$ cat config.mk
export PLATFORM = asap7
export DESIGN_NAME = timestamp_counter
export DESIGN_NICKNAME = d
export VERILOG_FILES = /design/src/rtl/timestamp_counter.sv
export SDC_FILE = /design/constraint.sdc
export NUM_CORES = 1
export LEC_CHECK = 0
export ABC_AREA = 1
export BUFFER_PORTS_ARGS = -buffer_cell BUFx3_ASAP7_75t_R
export CAP_MARGIN = 10
export CELL_PAD_IN_SITES_DETAIL_PLACEMENT = 0
export CELL_PAD_IN_SITES_GLOBAL_PLACEMENT = 1
export CORE_ASPECT_RATIO = 0.75
export CORE_MARGIN = 1
export CORE_UTILIZATION = 39
export CORNER = TC
export DETAILED_ROUTE_END_ITERATION = 7
export PLACE_DENSITY = 0.8
export SLEW_MARGIN = 0
export SYNTH_ARGS = -nofsm -noshare
export SYNTH_HDL_FRONTEND = slang
export SYNTH_SLANG_ARGS = --single-unit
$ cat constraint.sdc
# times in ps, capacitances in fF
create_clock -name clk -period 289 [get_ports clk]
set_clock_uncertainty 20 [all_clocks]
set_input_delay 14.45 -clock clk [delete_from_list [all_inputs] [get_ports clk]]
set_output_delay 14.45 -clock clk [all_outputs]
set_load 1 [all_outputs]
$ cat src/rtl/timestamp_counter.sv
// Microsecond timestamp with sub-us phase, software load, one-period drift trim
// and per-channel event capture with valid/ready handoff and sticky overrun.
module timestamp_counter #(
   parameter int CYCLE_NUM_1US = 125,
   parameter int TS_WIDTH      = 16,
   parameter int CAP_CH        = 2,
   localparam int SUB_W        = $clog2(CYCLE_NUM_1US + 1)
) (
   input  logic                       clk,
   input  logic                       rst,
   input  logic                       enable,
   input  logic                       load_valid,
   input  logic [TS_WIDTH-1:0]        load_value,
   input  logic                       trim_valid,
   input  logic                       trim_dir,
   output logic                       trim_busy,
   output logic [TS_WIDTH-1:0]        timestamp,
   output logic [SUB_W-1:0]           sub_us,
   output logic                       tick,
   output logic                       wrap,
   input  logic [CAP_CH-1:0]          cap_trig,
   output logic [CAP_CH-1:0]          cap_valid,
   input  logic [CAP_CH-1:0]          cap_ready,
   output logic [CAP_CH*TS_WIDTH-1:0] cap_ts,
   output logic [CAP_CH*SUB_W-1:0]    cap_sub,
   output logic [CAP_CH-1:0]          cap_overrun
);

   typedef enum logic [1:0] {
      TRIM_IDLE,
      TRIM_PENDING,
      TRIM_ARMED
   } trim_state_t;

   trim_state_t      trim_state;
   trim_state_t      trim_state_nxt;
   logic             trim_adv;
   logic             trim_adv_nxt;
   logic [SUB_W-1:0] term;
   logic             boundary;

   // Terminal count is only stretched or shortened for the single armed period.
   always_comb begin
      term = SUB_W'(CYCLE_NUM_1US - 1);
      if (trim_state == TRIM_ARMED) begin
         term = trim_adv ? SUB_W'(CYCLE_NUM_1US - 2) : SUB_W'(CYCLE_NUM_1US);
      end
   end

   assign boundary  = enable && (sub_us == term);
   assign trim_busy = (trim_state != TRIM_IDLE);

   always_comb begin
      trim_state_nxt = trim_state;
      trim_adv_nxt   = trim_adv;
      if (load_valid) begin
         trim_state_nxt = TRIM_IDLE;
         trim_adv_nxt   = 1'b0;
      end else begin
         case (trim_state)
            TRIM_IDLE: begin
               if (trim_valid) begin
                  trim_state_nxt = TRIM_PENDING;
                  trim_adv_nxt   = trim_dir;
               end
            end
            TRIM_PENDING: begin
               if (boundary) trim_state_nxt = TRIM_ARMED;
            end
            TRIM_ARMED: begin
               if (boundary) trim_state_nxt = TRIM_IDLE;
            end
            default: trim_state_nxt = TRIM_IDLE;
         endcase
      end
   end

   always_ff @(posedge clk or posedge rst) begin
      if (rst) begin
         trim_state <= TRIM_IDLE;
         trim_adv   <= 1'b0;
      end else begin
         trim_state <= trim_state_nxt;
         trim_adv   <= trim_adv_nxt;
      end
   end

   always_ff @(posedge clk or posedge rst) begin
      if (rst) begin
         timestamp <= '0;
         sub_us    <= '0;
         tick      <= 1'b0;
         wrap      <= 1'b0;
      end else begin
         tick <= 1'b0;
         wrap <= 1'b0;
         if (load_valid) begin
            timestamp <= load_value;
            sub_us    <= '0;
         end else if (boundary) begin
            timestamp <= timestamp + TS_WIDTH'(1);
            sub_us    <= '0;
            tick      <= 1'b1;
            wrap      <= &timestamp;
         end else if (enable) begin
            sub_us <= sub_us + SUB_W'(1);
         end
      end
   end

   // A slot frees up in the same cycle its held value is handed off.
   always_ff @(posedge clk or posedge rst) begin
      if (rst) begin
         cap_valid   <= '0;
         cap_overrun <= '0;
         cap_ts      <= '0;
         cap_sub     <= '0;
      end else begin
         for (int i = 0; i < CAP_CH; i++) begin
            if (cap_trig[i] && (!cap_valid[i] || cap_ready[i])) begin
               cap_valid[i]                    <= 1'b1;
               cap_ts[i*TS_WIDTH +: TS_WIDTH]  <= timestamp;
               cap_sub[i*SUB_W +: SUB_W]       <= sub_us;
            end else if (cap_valid[i] && cap_ready[i]) begin
               cap_valid[i] <= 1'b0;
            end

            if (cap_valid[i] && cap_ready[i]) begin
               cap_overrun[i] <= 1'b0;
            end else if (cap_trig[i] && cap_valid[i]) begin
               cap_overrun[i] <= 1'b1;
            end
         end
      end
   end

endmodule

Yosys cells after proc, flatten, opt, wreduce, memory -nomap -nowiden
Cells that the tools add are included.
{ "totals": {"ff_bits": 78, "out_inout_bits": 76} }
{ "op_classes": {"n_addsub": 2, "n_eq_ne": 6, "mux": 27, "n_reduce_logical": 24} }
{ "op_table": {"columns": ["cell", "n"], "rows": [
  ["two-way mux 16 bit", 2],
  ["two-way mux 7 bit", 3],
  ["adder 16 x 1 -> 16 bit, second input constant", 1],
  ["AND reduction 16 bit", 1],
  ["nonzero test 2 bit", 8],
  ["two-way mux 1 bit", 15],
  ["!= test 3 bit, second input constant", 3],
  ["two-way mux 2 bit", 4],
  ["adder 7 x 1 -> 7 bit, second input constant", 1],
  ["equality test 7 bit", 1],
  ["logical AND 1 bit", 7],
  ["two-way mux 3 bit", 2],
  ["case mux 2 bit (3 select lines)", 1],
  ["AND reduction 3 bit", 1],
  ["nonzero test 3 bit", 1],
  ["equality test 2 x 1 -> 1 bit, second input constant", 1],
  ["equality test 2 bit, second input constant", 1],
  ["logical NOT 1 bit", 2],
  ["logical NOT 2 bit", 1],
  ["logical OR 1 bit", 2],
  ["AND reduction 2 bit", 1]
]} }

Longest topological paths before layout
Gate-level depths: netlist (run 1).
{ "logic_depth": {"depth_word": 7, "depth_mapped": 10} }

Worst setup path after synthesis (run 1)
OpenSTA, ideal clock, no wires.
{ "synth_path": {"kind": "reg2reg", "start": "register trim_state[1]", "end": "register timestamp[9]", "arrival_time_ps": 255.6, "required_ps": 246.5, "slack_ps": -9.1, "stages_incl_launch_ff": 10, "path_buffers": 1, "path_cell_list": "DFFASRHQNx1 -> INVx4 -> NAND2x2 -> NOR2x2 -> INVx3 -> NAND2x2 -> OAI21x1 -> BUFx6f -> NOR2x2 -> AOI21x1"} }
{ "synth_between": {"elab_chain_cells": 5} }
{ "synth_rtl": {"columns": ["item", "line_no", "text"], "rows": [
  ["from (decl)", "35", "trim_state_t trim_state;"],
  ["from (signal assigned)", "83", "trim_state <= trim_state_nxt;"],
  ["equality test 2 bit", "45", "if (trim_state == TRIM_ARMED) begin"],
  ["two-way mux 3 bit", "45", null],
  ["equality test 7 bit", "50", "assign boundary = enable && (sub_us == term);"],
  ["logical AND 1 bit", "50", null],
  ["nonzero test 2 bit (no line)", null, null],
  ["to (signal assigned)", "98", "timestamp <= load_value;"],
  ["to (signal assigned)", "101", "timestamp <= timestamp + TS_WIDTH'(1);"],
  ["to (decl)", "17", "output logic [TS_WIDTH-1:0] timestamp,"]
]} }
Every way passes these cells.
A chain may end at the register's enable or synchronous reset.

Worst setup path after layout (run 1)
{ "layout_path": {"start": "register sub_us[0]", "end": "register timestamp[10]"} }
{ "layout_between": {"elab_chain_cells": 3} }
{ "layout_rtl": {"columns": ["item", "line_no", "text"], "rows": [
  ["from (decl)", "18", "output logic [SUB_W-1:0] sub_us,"],
  ["from (signal assigned)", "106", "sub_us <= sub_us + SUB_W'(1);"],
  ["equality test 7 bit", "50", null],
  ["logical AND 1 bit", "50", null],
  ["nonzero test 2 bit (no line)", null, null]
]} }
Every way passes these cells.

==> flow_metrics.py, run 1 <==
metrics = {
    "drt": {
        "vias": 5016,
        "wl_m3_um": 648,
        "drt_iter0_drc": 88,
        "wl_per_cell_um": 1.71,
        "highest_layer": "M5",
        "m4_length_um": 166,
        "dr.pass1.iters": 3,
        "m2Wirelength_um": 595,
        "ant_nets": 0,
        "postRouteWirelength_mm": 1.45,
        "avgViaCountPerCell": 5.92,
        "drc_errors": 0,
    },
    "cts": {
        "htree_levels": 3,
        "insertion_delay_ps": 65,
        "clockBufferDepth": 2,
        "cts_buffers": 9,
        "clkTransAtPathRegs_ps": 25,
        "cts_tree": "built",
        "cts.sinks": 78,
        "cts_root_buffer": "BUFx4",
    },
    "sta": {
        "clock.fmax_ghz": 3.45,
        "post-route-min-period_ps": 290,
        "layout_setup_ws_ps": -0.999,
        "hold_violations": 0,
        "tightest_slew_ps": 91.2,
        "fin_crit_sh_pct": 100,
        "drv_slew": 0,
        "relSlewSlack_pct": 71.5,
        "setup_tns_ps": -1.10,
        "rsz0062_at_grt": "yes",
        "setup_viol": 2,
        "holdWs_ps": 4.07,
    },
    "grt": {
        "grt.overflow.total": 0,
        "grt_max_degree": 47,
        "track_usage_pct": 8.14,
        "grt_pass1_wl_mm": 2.33,
        "grt_pass1_vias": 4747,
    },
    "die": {
        "die-area_um2": 221,
        "core_um2": 160,
        "start_util_pct": 40.2,
        "rows": 40,
        "die_h_um": 13.1,
        "fp.dieW_um": 16.8,
        "io_pins": 102,
    },
    "final_layout": {
        "drive_above_1_share_pct": 39.6,
        "nFillCells": 864,
        "final_cell_area_um2": 88.5,
        "antenna_cells": 0,
        "syn2layout_area_growth_pct": 37.7,
        "num-nets-final": 789,
    },
    "yosys": {
        "synth.cell_area_um2": 64.3,
        "yosys_warnings": 1,
        "synth-seq-cells": 78,
        "avgSynthCellArea_um2": 0.135,
        "synthTopCellsByArea": "DFFASRHQNx1 (46%), NOR2x1 (10%), AO21x1 (8.6%), INVx1 (5.6%), NAND2x1 (4.4%)",
        "async_reset_ff_share_pct": 100,
        "ys_seq_area_share_pct": 46.0,
        "netlist.area_leader.share_pct": 46.0,
        "synth_cells": 476,
        "ys_types": 35,
        "synthFlopType": "DFFASRHQNx1",
        "yosysTopAreaCell": "DFFASRHQNx1",
    },
    "setup_path": {
        "rr_worst_depth": 8,
        "critical_path_class": "flip-flop to flip-flop",
        "critPathMaxFanout": 4,
        "critPathCapture": "timestamp[10]$_DFFE_PP0P_",
        "cp.required_ps": 315,
        "worstReg2RegEnd": "timestamp[10]$_DFFE_PP0P_",
        "startpoint": "sub_us[0]$_DFFE_PP0P_",
        "start_kind": "flip-flop",
        "crit_path_end_kind": "flip-flop",
        "rrSetupSlack_ps": -1,
        "reg2reg_from": "sub_us[0]$_DFFE_PP0P_",
        "arrival_ps": 316,
    },
    "pwr": {
        "p_total_uw": 865,
        "peakVddDrop_uv": 3720,
        "power.density_nw_per_um2": 9770,
        "cellLeakagePower_nw": 66.5,
    },
    "hold_path": {
        "hold_path_depth": 5,
        "hold_class": "primary input to flip-flop",
    },
    "placed_design": {
        "port_buffers": 101,
        "place_congestion": 0.563,
        "dpl_cell_area_um2": 79.6,
        "hpwl_mm": 1.05,
    },
    "status": {
        "outcome": "finished with violations",
        "violations": "setup timing",
    },
    "flow_run": {
        "maxCapViolCount": 0,
    },
}
-- worst max-delay path, stage by stage, from the launching register on --
cell,delay (ps)
DFFASRHQNx1,83
BUFx6f,33
INVx11,8
NOR2x2,13
NOR2x1,19
NAND2x1,21
NOR2x1,35
OAI21x1,22
NAND3x1,15
-- per-stage QoR --
stage	cells	util (%)	setup WS, ps
3_3_place_gp	741	49.8	1.78
4_1_cts	842	55.0	1.72
2_1_floorplan	553	-	-8.46
5_1_grt	847	55.4	-7.72
6_report	847	55.4	-0.999
3_5_place_dp	741	49.8	-5.07
-- layout make-up --
class / instances / area [µm²] / area share (%)
multi-input cells: 272 / 27.3 / 30.9
clock buffers: 11 / 1.33 / 1.50
tie cells: 78 / 3.41 / 3.85
flip-flops and latches: 78 / 29.6 / 33.4
repair buffers: 230 / 19.4 / 22.0
inverters: 94 / 4.58 / 5.17
well taps: 80 / 2.33 / 2.64
clock inverters: 4 / 0.539 / 0.609
-- per-layer routing --
metal / track usage, % / up-vias
M7: 0 / -
M6: 0 / 0
M3: 14.8 / 288
M1: - / 1946
M5: 1.92 / 0
M4: 3.63 / 51
M2: 19.8 / 2731
-- worst min-delay path by stage --
stage              startpoint                         end
2_1_floorplan  load_value[11]   timestamp[11]$_DFFE_PP0P_
3_3_place_gp              rst  cap_overrun[1]$_DFFE_PP0P_
3_5_place_dp              rst  cap_overrun[1]$_DFFE_PP0P_
4_1_cts          cap_ready[0]    cap_valid[0]$_DFFE_PP0P_
5_1_grt          cap_ready[0]    cap_valid[0]$_DFFE_PP0P_
6_report           load_valid    timestamp[3]$_DFFE_PP0P_
-- report_power, final --
group | internal, mW | total (mW) | switching (mW)
logic | 0.171 | 0.346 | 0.176
clock network | 0.0917 | 0.207 | 0.115
registers | 0.288 | 0.312 | 0.0245
-- Yosys cell counts, drive strengths merged (3+ instances only) --
| cell | number |
|---|---|
| XOR2 | 8 |
| BUF | 32 |
| OR3 | 4 |
| AOI21 | 9 |
| OA21 | 9 |
| DFFASRHQN | 78 |
| INV | 93 |
| NAND3 | 5 |
| OR4 | 3 |
| NAND2 | 37 |
| AO21 | 64 |
| AND3 | 8 |
| AND2 | 7 |
| OAI21 | 21 |
| AOI22 | 6 |
| OR2 | 3 |
| NOR2 | 82 |
-- layout by cell type, fill, tap and decap left out, drive strengths merged, types with 2 or more instances in the layout --
cell         n
OAI21       21
AOI22        6
OR4          3
AOI21        9
BUF        241
OA21         9
OR2          3
NAND2       37
AND2         7
NOR2        83
AO21        64
INV         97
NAND3        5
XOR2         8
OR3          4
AND4         2
TIEHI       78
AND3         8
DFFASRHQN   78
-- timing repair --
action                                 4_1_cts  5_1_grt
gates cloned                                 0        1
hold buffers                                84        0
setup buffers                                2        5
pin swaps                                    0       12
setup endpoints to repair                    1       19
endpoints found under the hold margin      131        0
gates resized for setup                      0        9
-- cells by family after synthesis --
group	share of synthesized area, %
AOI/OAI and AO/OA	17.2
and+or+nand+nor	22.5
other	0.0681
xor gates and xnor gates	2.25
buffers and inverters	11.9
DFF	46.0
-- sequential cells by signal, indices dropped and copies added, names as in the netlist --
name,count
cap_ts,32
trim_adv,1
cap_overrun,2
sub_us,7
trim_state,2
cap_valid,2
cap_sub,14
timestamp,16
wrap,1
tick,1
(Power assumes the default switching activity.)
==> run 2: changes to the inputs <==
RECOVER_POWER = 100   (was unset)
==> flow_metrics.py, run 2 (same netlist as run 1, synthesis figures left out) <==
metrics = {
    "setup_path": {
        "critical_path_class": "flip-flop to flip-flop",
        "critical_path_buf_inv_count": 2,
        "path_cells": "BUFx6f > INVx11 > NOR2x2 > NOR2x1 > NAND2x1 > NOR2x1 > OAI21x1 > NAND3x1",
        "cp_top_family": "simple AND/OR/NAND/NOR gates",
        "crit_path_end_kind": "flip-flop",
        "rrSetupSlack_ps": -0.5,
        "cpPeakStageDelay_ps": 83,
        "cp_slowest_cell": "DFFASRHQNx1",
        "cp.required_ps": 315,
        "critPathMaxFanout": 4,
        "arrival_ps": 316,
        "cp_common_cell": "NOR2x1",
        "start_kind": "flip-flop",
    },
    "die": {
        "die_h_um": 13.1,
        "rows": 40,
        "core_um2": 160,
        "io_pins": 102,
        "start_util_pct": 40.2,
        "fp.dieW_um": 16.8,
        "die-area_um2": 221,
    },
    "grt": {
        "gr-usage-m4_pct": 3.63,
        "track_usage_pct": 8.14,
        "use_m3_pct": 14.8,
        "grt_pass1_wl_mm": 2.33,
        "grt_busiest_layer": "M2",
        "grt_max_degree": 47,
        "grt.overflow.total": 0,
        "grt_pass1_vias": 4747,
        "grtUsagem2_pct": 19.8,
    },
    "drt": {
        "wl_per_cell_um": 1.71,
        "avgViaCountPerCell": 5.90,
        "postRouteWirelength_mm": 1.45,
        "drt_iter0_drc": 79,
        "m2Wirelength_um": 599,
        "ant_nets": 0,
        "vias": 4998,
        "wl_m3_um": 647,
        "m4_length_um": 163,
        "dr.pass1.iters": 3,
        "drc_errors": 0,
    },
    "sta": {
        "fin_crit_sh_pct": 100,
        "rsz0062_at_grt": "yes",
        "setup_tns_ps": -0.505,
        "relSlewSlack_pct": 43.3,
        "tightest_slew_ps": 182,
        "holdWs_ps": 4.06,
        "clock.fmax_ghz": 3.45,
        "layout_setup_ws_ps": -0.483,
        "setup_viol": 2,
        "hold_violations": 0,
        "drv_slew": 0,
        "post-route-min-period_ps": 289,
    },
    "final_layout": {
        "top_regs": "cap_ts x32, timestamp x16, cap_sub x14",
        "nFillCells": 899,
        "syn2layout_area_growth_pct": 35.7,
        "regMostFlops": "cap_ts",
        "drive_above_1_share_pct": 39.1,
        "final_common_cell": "BUFx2",
        "antenna_cells": 0,
        "most-common-layout-cells": "BUFx2 (158), INVx1 (84), DFFASRHQNx1 (78), TIEHIx1 (78), NOR2x1 (77)",
        "largest_reg_flops": 32,
        "num-nets-final": 789,
    },
    "cts": {
        "clockBufferDepth": 2,
        "clkTransAtPathRegs_ps": 24,
        "cts.sinks": 78,
        "htree_levels": 3,
        "insertion_delay_ps": 65,
        "cts_buffers": 9,
        "cts_root_buffer": "BUFx4",
        "cts_tree": "built",
    },
    "hold_path": {
        "hold_class": "primary input to flip-flop",
    },
    "pwr": {
        "power.internal_uw": 535,
        "power.switching_uw": 314,
        "p_comb_share_pct": 38.9,
        "pwr-share-seq_pct": 36.7,
        "swShare_pct": 36.9,
        "clkPwrFrac_pct": 24.4,
        "power.density_nw_per_um2": 9740,
        "peakVddDrop_uv": 3650,
        "cellLeakagePower_nw": 62.8,
    },
    "placed_design": {
        "port_buffers": 101,
        "hpwl_mm": 1.05,
        "place_congestion": 0.563,
        "dp_slack_ps": -5.07,
    },
    "status": {
        "violations": "setup timing",
        "outcome": "finished with violations",
    },
    "flow_run": {
        "maxCapViolCount": 0,
    },
}
run 2: cell types whose count changed in the layout (fill, tap and decap cells not counted):
cell / change
BUFx2: +74
BUFx3: -71
INVx1: +4
INVx2: -4
BUFx6f: -3
run 2: worst paths after layout:
check,from,depth (start not counted),end
max,sub_us[0]$_DFFE_PP0P_,8,timestamp[10]$_DFFE_PP0P_
min,cap_ready[0],6,cap_valid[0]$_DFFE_PP0P_
max reg2reg,sub_us[0]$_DFFE_PP0P_,8,timestamp[10]$_DFFE_PP0P_
min reg2reg,cap_ts[31]$_DFFE_PP0P_,2,cap_ts[31]$_DFFE_PP0P_
max in group asynchronous,rst,6,cap_ts[25]$_DFFE_PP0P_
min in group asynchronous,rst,6,cap_overrun[1]$_DFFE_PP0P_
run 2: area by class of cell:
class,instances,area (µm²),area share (%)
Tap cell,80,2.33,2.68
Multi-Input combinational cell,272,27.3,31.3
Tie cell,78,3.41,3.91
Timing Repair Buffer,230,18.2,20.9
Clock inverter,4,0.539,0.619
Sequential cell,78,29.6,33.9
Clock buffer,11,1.33,1.52
Inverter,94,4.52,5.18
run 2: stage by stage:
step | power, mW | util, % | instance area [µm²] | instances
4_1_cts | 0.867 | 55.0 | 87.8 | 842
5_1_grt | 0.883 | 54.6 | 87.2 | 847
3_3_place_gp | 0.635 | 49.8 | 79.6 | 741
6_report | 0.849 | 54.6 | 87.2 | 847
3_5_place_dp | 0.638 | 49.8 | 79.6 | 741
2_1_floorplan | 0.533 | - | 67.6 | 553
run 2: power by group through the flow:
stage	sequential [mW]	clock (mW)	combinational, mW
finish	0.312	0.207	0.331
global route	0.314	0.220	0.349
CTS	0.313	0.211	0.344
detailed placement	0.321	0	0.317
global placement	0.320	0	0.314
floorplan	0.315	0	0.217
run 2: worst min-delay path: cells and delay by family:
| kind | cells | cell delay (ps) |
|---|---|---|
| AO/OA/AOI/OAI | 1 | 19 |
| buffers and inverters | 5 | 71 |
run 2: timing repair:
item	CTS	global route
pin swaps	0	12
resized for setup	0	9
endpoints found under the setup margin	1	19
hold endpoints to repair	131	0
hold buffers	84	0
setup buffers	2	5
cloned	0	1
run 2: metal layers:
metal | up-vias | part of all wire [%]
M1 | 1946 | -
M2 | 2712 | 41
M3 | 289 | 45
M4 | 51 | 11
M5 | 0 | 2.6
M6 | 0 | 0
M7 | - | 0
==> run 3: changes to the inputs <==
PLACE_DENSITY = unset   (was 0.8)
PLACE_DENSITY_LB_ADDON = 0.12   (was unset)
==> flow_metrics.py, run 3 (same netlist as run 1, synthesis figures left out) <==
metrics = {
    "sta": {
        "holdWs_ps": 8.34,
        "rsz0062_at_grt": "yes",
        "clock.fmax_ghz": 3.53,
        "fin_crit_sh_pct": 97.9,
        "layout_setup_ws_ps": 5.98,
        "hold_violations": 0,
        "post-route-min-period_ps": 283,
        "tightest_slew_ps": 413,
        "drv_slew": 79,
        "relSlewSlack_pct": -29.1,
        "setup_viol": 0,
    },
    "cts": {
        "htree_levels": 3,
        "cts_buffers": 9,
        "cts_tree": "built",
        "cts.sinks": 78,
        "clockBufferDepth": 2,
        "cts_root_buffer": "BUFx4",
        "clkTransAtPathRegs_ps": 26,
        "insertion_delay_ps": 65,
    },
    "setup_path": {
        "rr_worst_depth": 10,
        "start_kind": "flip-flop",
        "reg2reg_from": "sub_us[5]$_DFFE_PP0P_",
        "crit_path_end_kind": "flip-flop",
        "cp.required_ps": 317,
        "worstReg2RegEnd": "trim_state[1]$_DFFE_PP0P_",
        "critPathMaxFanout": 5,
        "critical_path_class": "flip-flop to flip-flop",
        "rrSetupSlack_ps": 6,
        "arrival_ps": 311,
    },
    "hold_path": {
        "hold_path_depth": 5,
        "min_delay_worst_endpoint": "timestamp[8]$_DFFE_PP0P_",
        "hold_class": "primary input to flip-flop",
        "min-delay-start": "load_valid",
    },
    "placed_design": {
        "place_congestion": 0.532,
        "dp_slack_ps": -12.4,
        "dpl.cell_count": 739,
        "hpwl_mm": 1.00,
        "port_buffers": 101,
    },
    "grt": {
        "grt_pass1_wl_mm": 2.36,
        "grt_pass1_vias": 4851,
        "grt.overflow.total": 0,
        "track_usage_pct": 8.26,
        "grt_max_degree": 79,
    },
    "final_layout": {
        "syn2layout_area_growth_pct": 35.5,
        "largest_reg_flops": 32,
        "final_common_cell": "BUFx2",
        "regMostFlops": "cap_ts",
        "nFillCells": 998,
        "fin_cells": 853,
        "num-nets-final": 794,
        "top_regs": "cap_ts x32, timestamp x16, cap_sub x14",
        "drive_above_1_share_pct": 39.3,
        "antenna_cells": 0,
        "most-common-layout-cells": "BUFx2 (159), INVx1 (82), NOR2x1 (78), DFFASRHQNx1 (78), TIEHIx1 (78)",
    },
    "pwr": {
        "power.density_nw_per_um2": 9610,
        "clkPwrFrac_pct": 22.7,
        "p_total_uw": 837,
        "cellLeakagePower_nw": 62.8,
        "swShare_pct": 37.8,
        "p_comb_share_pct": 40.3,
        "power.switching_uw": 316,
        "power.internal_uw": 521,
        "peakVddDrop_uv": 3510,
        "pwr-share-seq_pct": 37.0,
    },
    "drt": {
        "wl_per_cell_um": 1.70,
        "postRouteWirelength_mm": 1.45,
        "ant_nets": 0,
        "drt_iter0_drc": 94,
        "vias": 5026,
        "dr.pass1.iters": 3,
        "avgViaCountPerCell": 5.89,
        "drc_errors": 0,
        "m4_length_um": 125,
        "m2Wirelength_um": 602,
        "wl_m3_um": 676,
    },
    "die": {
        "die_h_um": 13.1,
        "core_um2": 160,
        "start_util_pct": 40.2,
        "die-area_um2": 221,
        "fp.dieW_um": 16.8,
        "rows": 40,
        "io_pins": 102,
    },
    "status": {
        "violations": "slew limit",
        "outcome": "finished with violations",
    },
    "flow_run": {
        "maxCapViolCount": 0,
    },
}
run 3: cell count changes in the layout (fill, tap and decap cells not counted), sizes merged:
| cell | delta |
|---|---|
| BUF | +5 |
| INV | +1 |
run 3: timing repair:
item | in CTS | in global routing
hold endpoints to repair | 140 | 1
gates cloned | 0 | 1
pin swaps | 0 | 10
gates resized for setup | 0 | 2
setup buffers | 2 | 10
endpoints found under the setup margin | 6 | 13
hold buffers | 85 | 1
run 3: stage by stage:
stage / area [µm²] / TNS, ps / utilization (%)
detailed placement: 79.4 / -17.5 / 49.7
finish: 87.1 / 0 / 54.5
floorplan: 67.6 / -22.3 / -
global placement: 79.4 / -6.44 / 49.7
global route: 87.1 / -16.1 / 54.5
CTS: 87.3 / 0 / 54.6
run 3: per-layer routing:
metal	part of all wire [%]	vias up	track usage [%]
M5	3.1	0	2.14
M6	0	0	0
M2	42	2775	19.5
M4	8.6	58	3.32
M1	-	1957	-
M7	0	-	0
M3	47	236	15.7
run 3: worst max path at each step:
stage / from / end / slack, ps / cells after the start
2_1_floorplan: trim_state[1]$_DFFE_PP0P_ / timestamp[9]$_DFFE_PP0P_ / -8 / 9
3_3_place_gp: sub_us[1]$_DFFE_PP0P_ / trim_state[1]$_DFFE_PP0P_ / -6 / 10
3_5_place_dp: sub_us[1]$_DFFE_PP0P_ / trim_state[1]$_DFFE_PP0P_ / -12 / 10
4_1_cts: sub_us[0]$_DFFE_PP0P_ / trim_state[1]$_DFFE_PP0P_ / 0.7 / 11
5_1_grt: sub_us[1]$_DFFE_PP0P_ / trim_state[1]$_DFFE_PP0P_ / -4 / 11
6_report: sub_us[5]$_DFFE_PP0P_ / trim_state[1]$_DFFE_PP0P_ / 6 / 10
run 3: cell type report:
| class | count | area (µm²) | share of cell area [%] |
|---|---|---|---|
| Tap cell | 80 | 2.33 | 2.68 |
| Clock inverter | 5 | 0.423 | 0.486 |
| Sequential cell | 78 | 29.6 | 34.0 |
| Clock buffer | 11 | 1.06 | 1.22 |
| Timing Repair Buffer | 235 | 18.5 | 21.2 |
| Tie cell | 78 | 3.41 | 3.92 |
| Multi-Input combinational cell | 272 | 27.1 | 31.1 |
| Inverter | 94 | 4.71 | 5.41 |
run 3: critical path, stage by stage (launching register included):
cell and delay (ps):
DFFASRHQNx1 77, BUFx3 27, NOR2x1 10, NAND2x1 17
NOR2x1 14, NAND2x1 14, OAI21x1 14, BUFx3 28
OAI21x1 17, NAND2x1 12, NAND2x1 13
run 3: power by group through the flow:
stage          Clock [mW]  Combinational, mW  Sequential, mW
6_report            0.190              0.337           0.309
2_1_floorplan           0              0.217           0.315
3_3_place_gp            0              0.312           0.320
3_5_place_dp            0              0.314           0.320
4_1_cts             0.194              0.343           0.311
5_1_grt             0.205              0.358           0.312
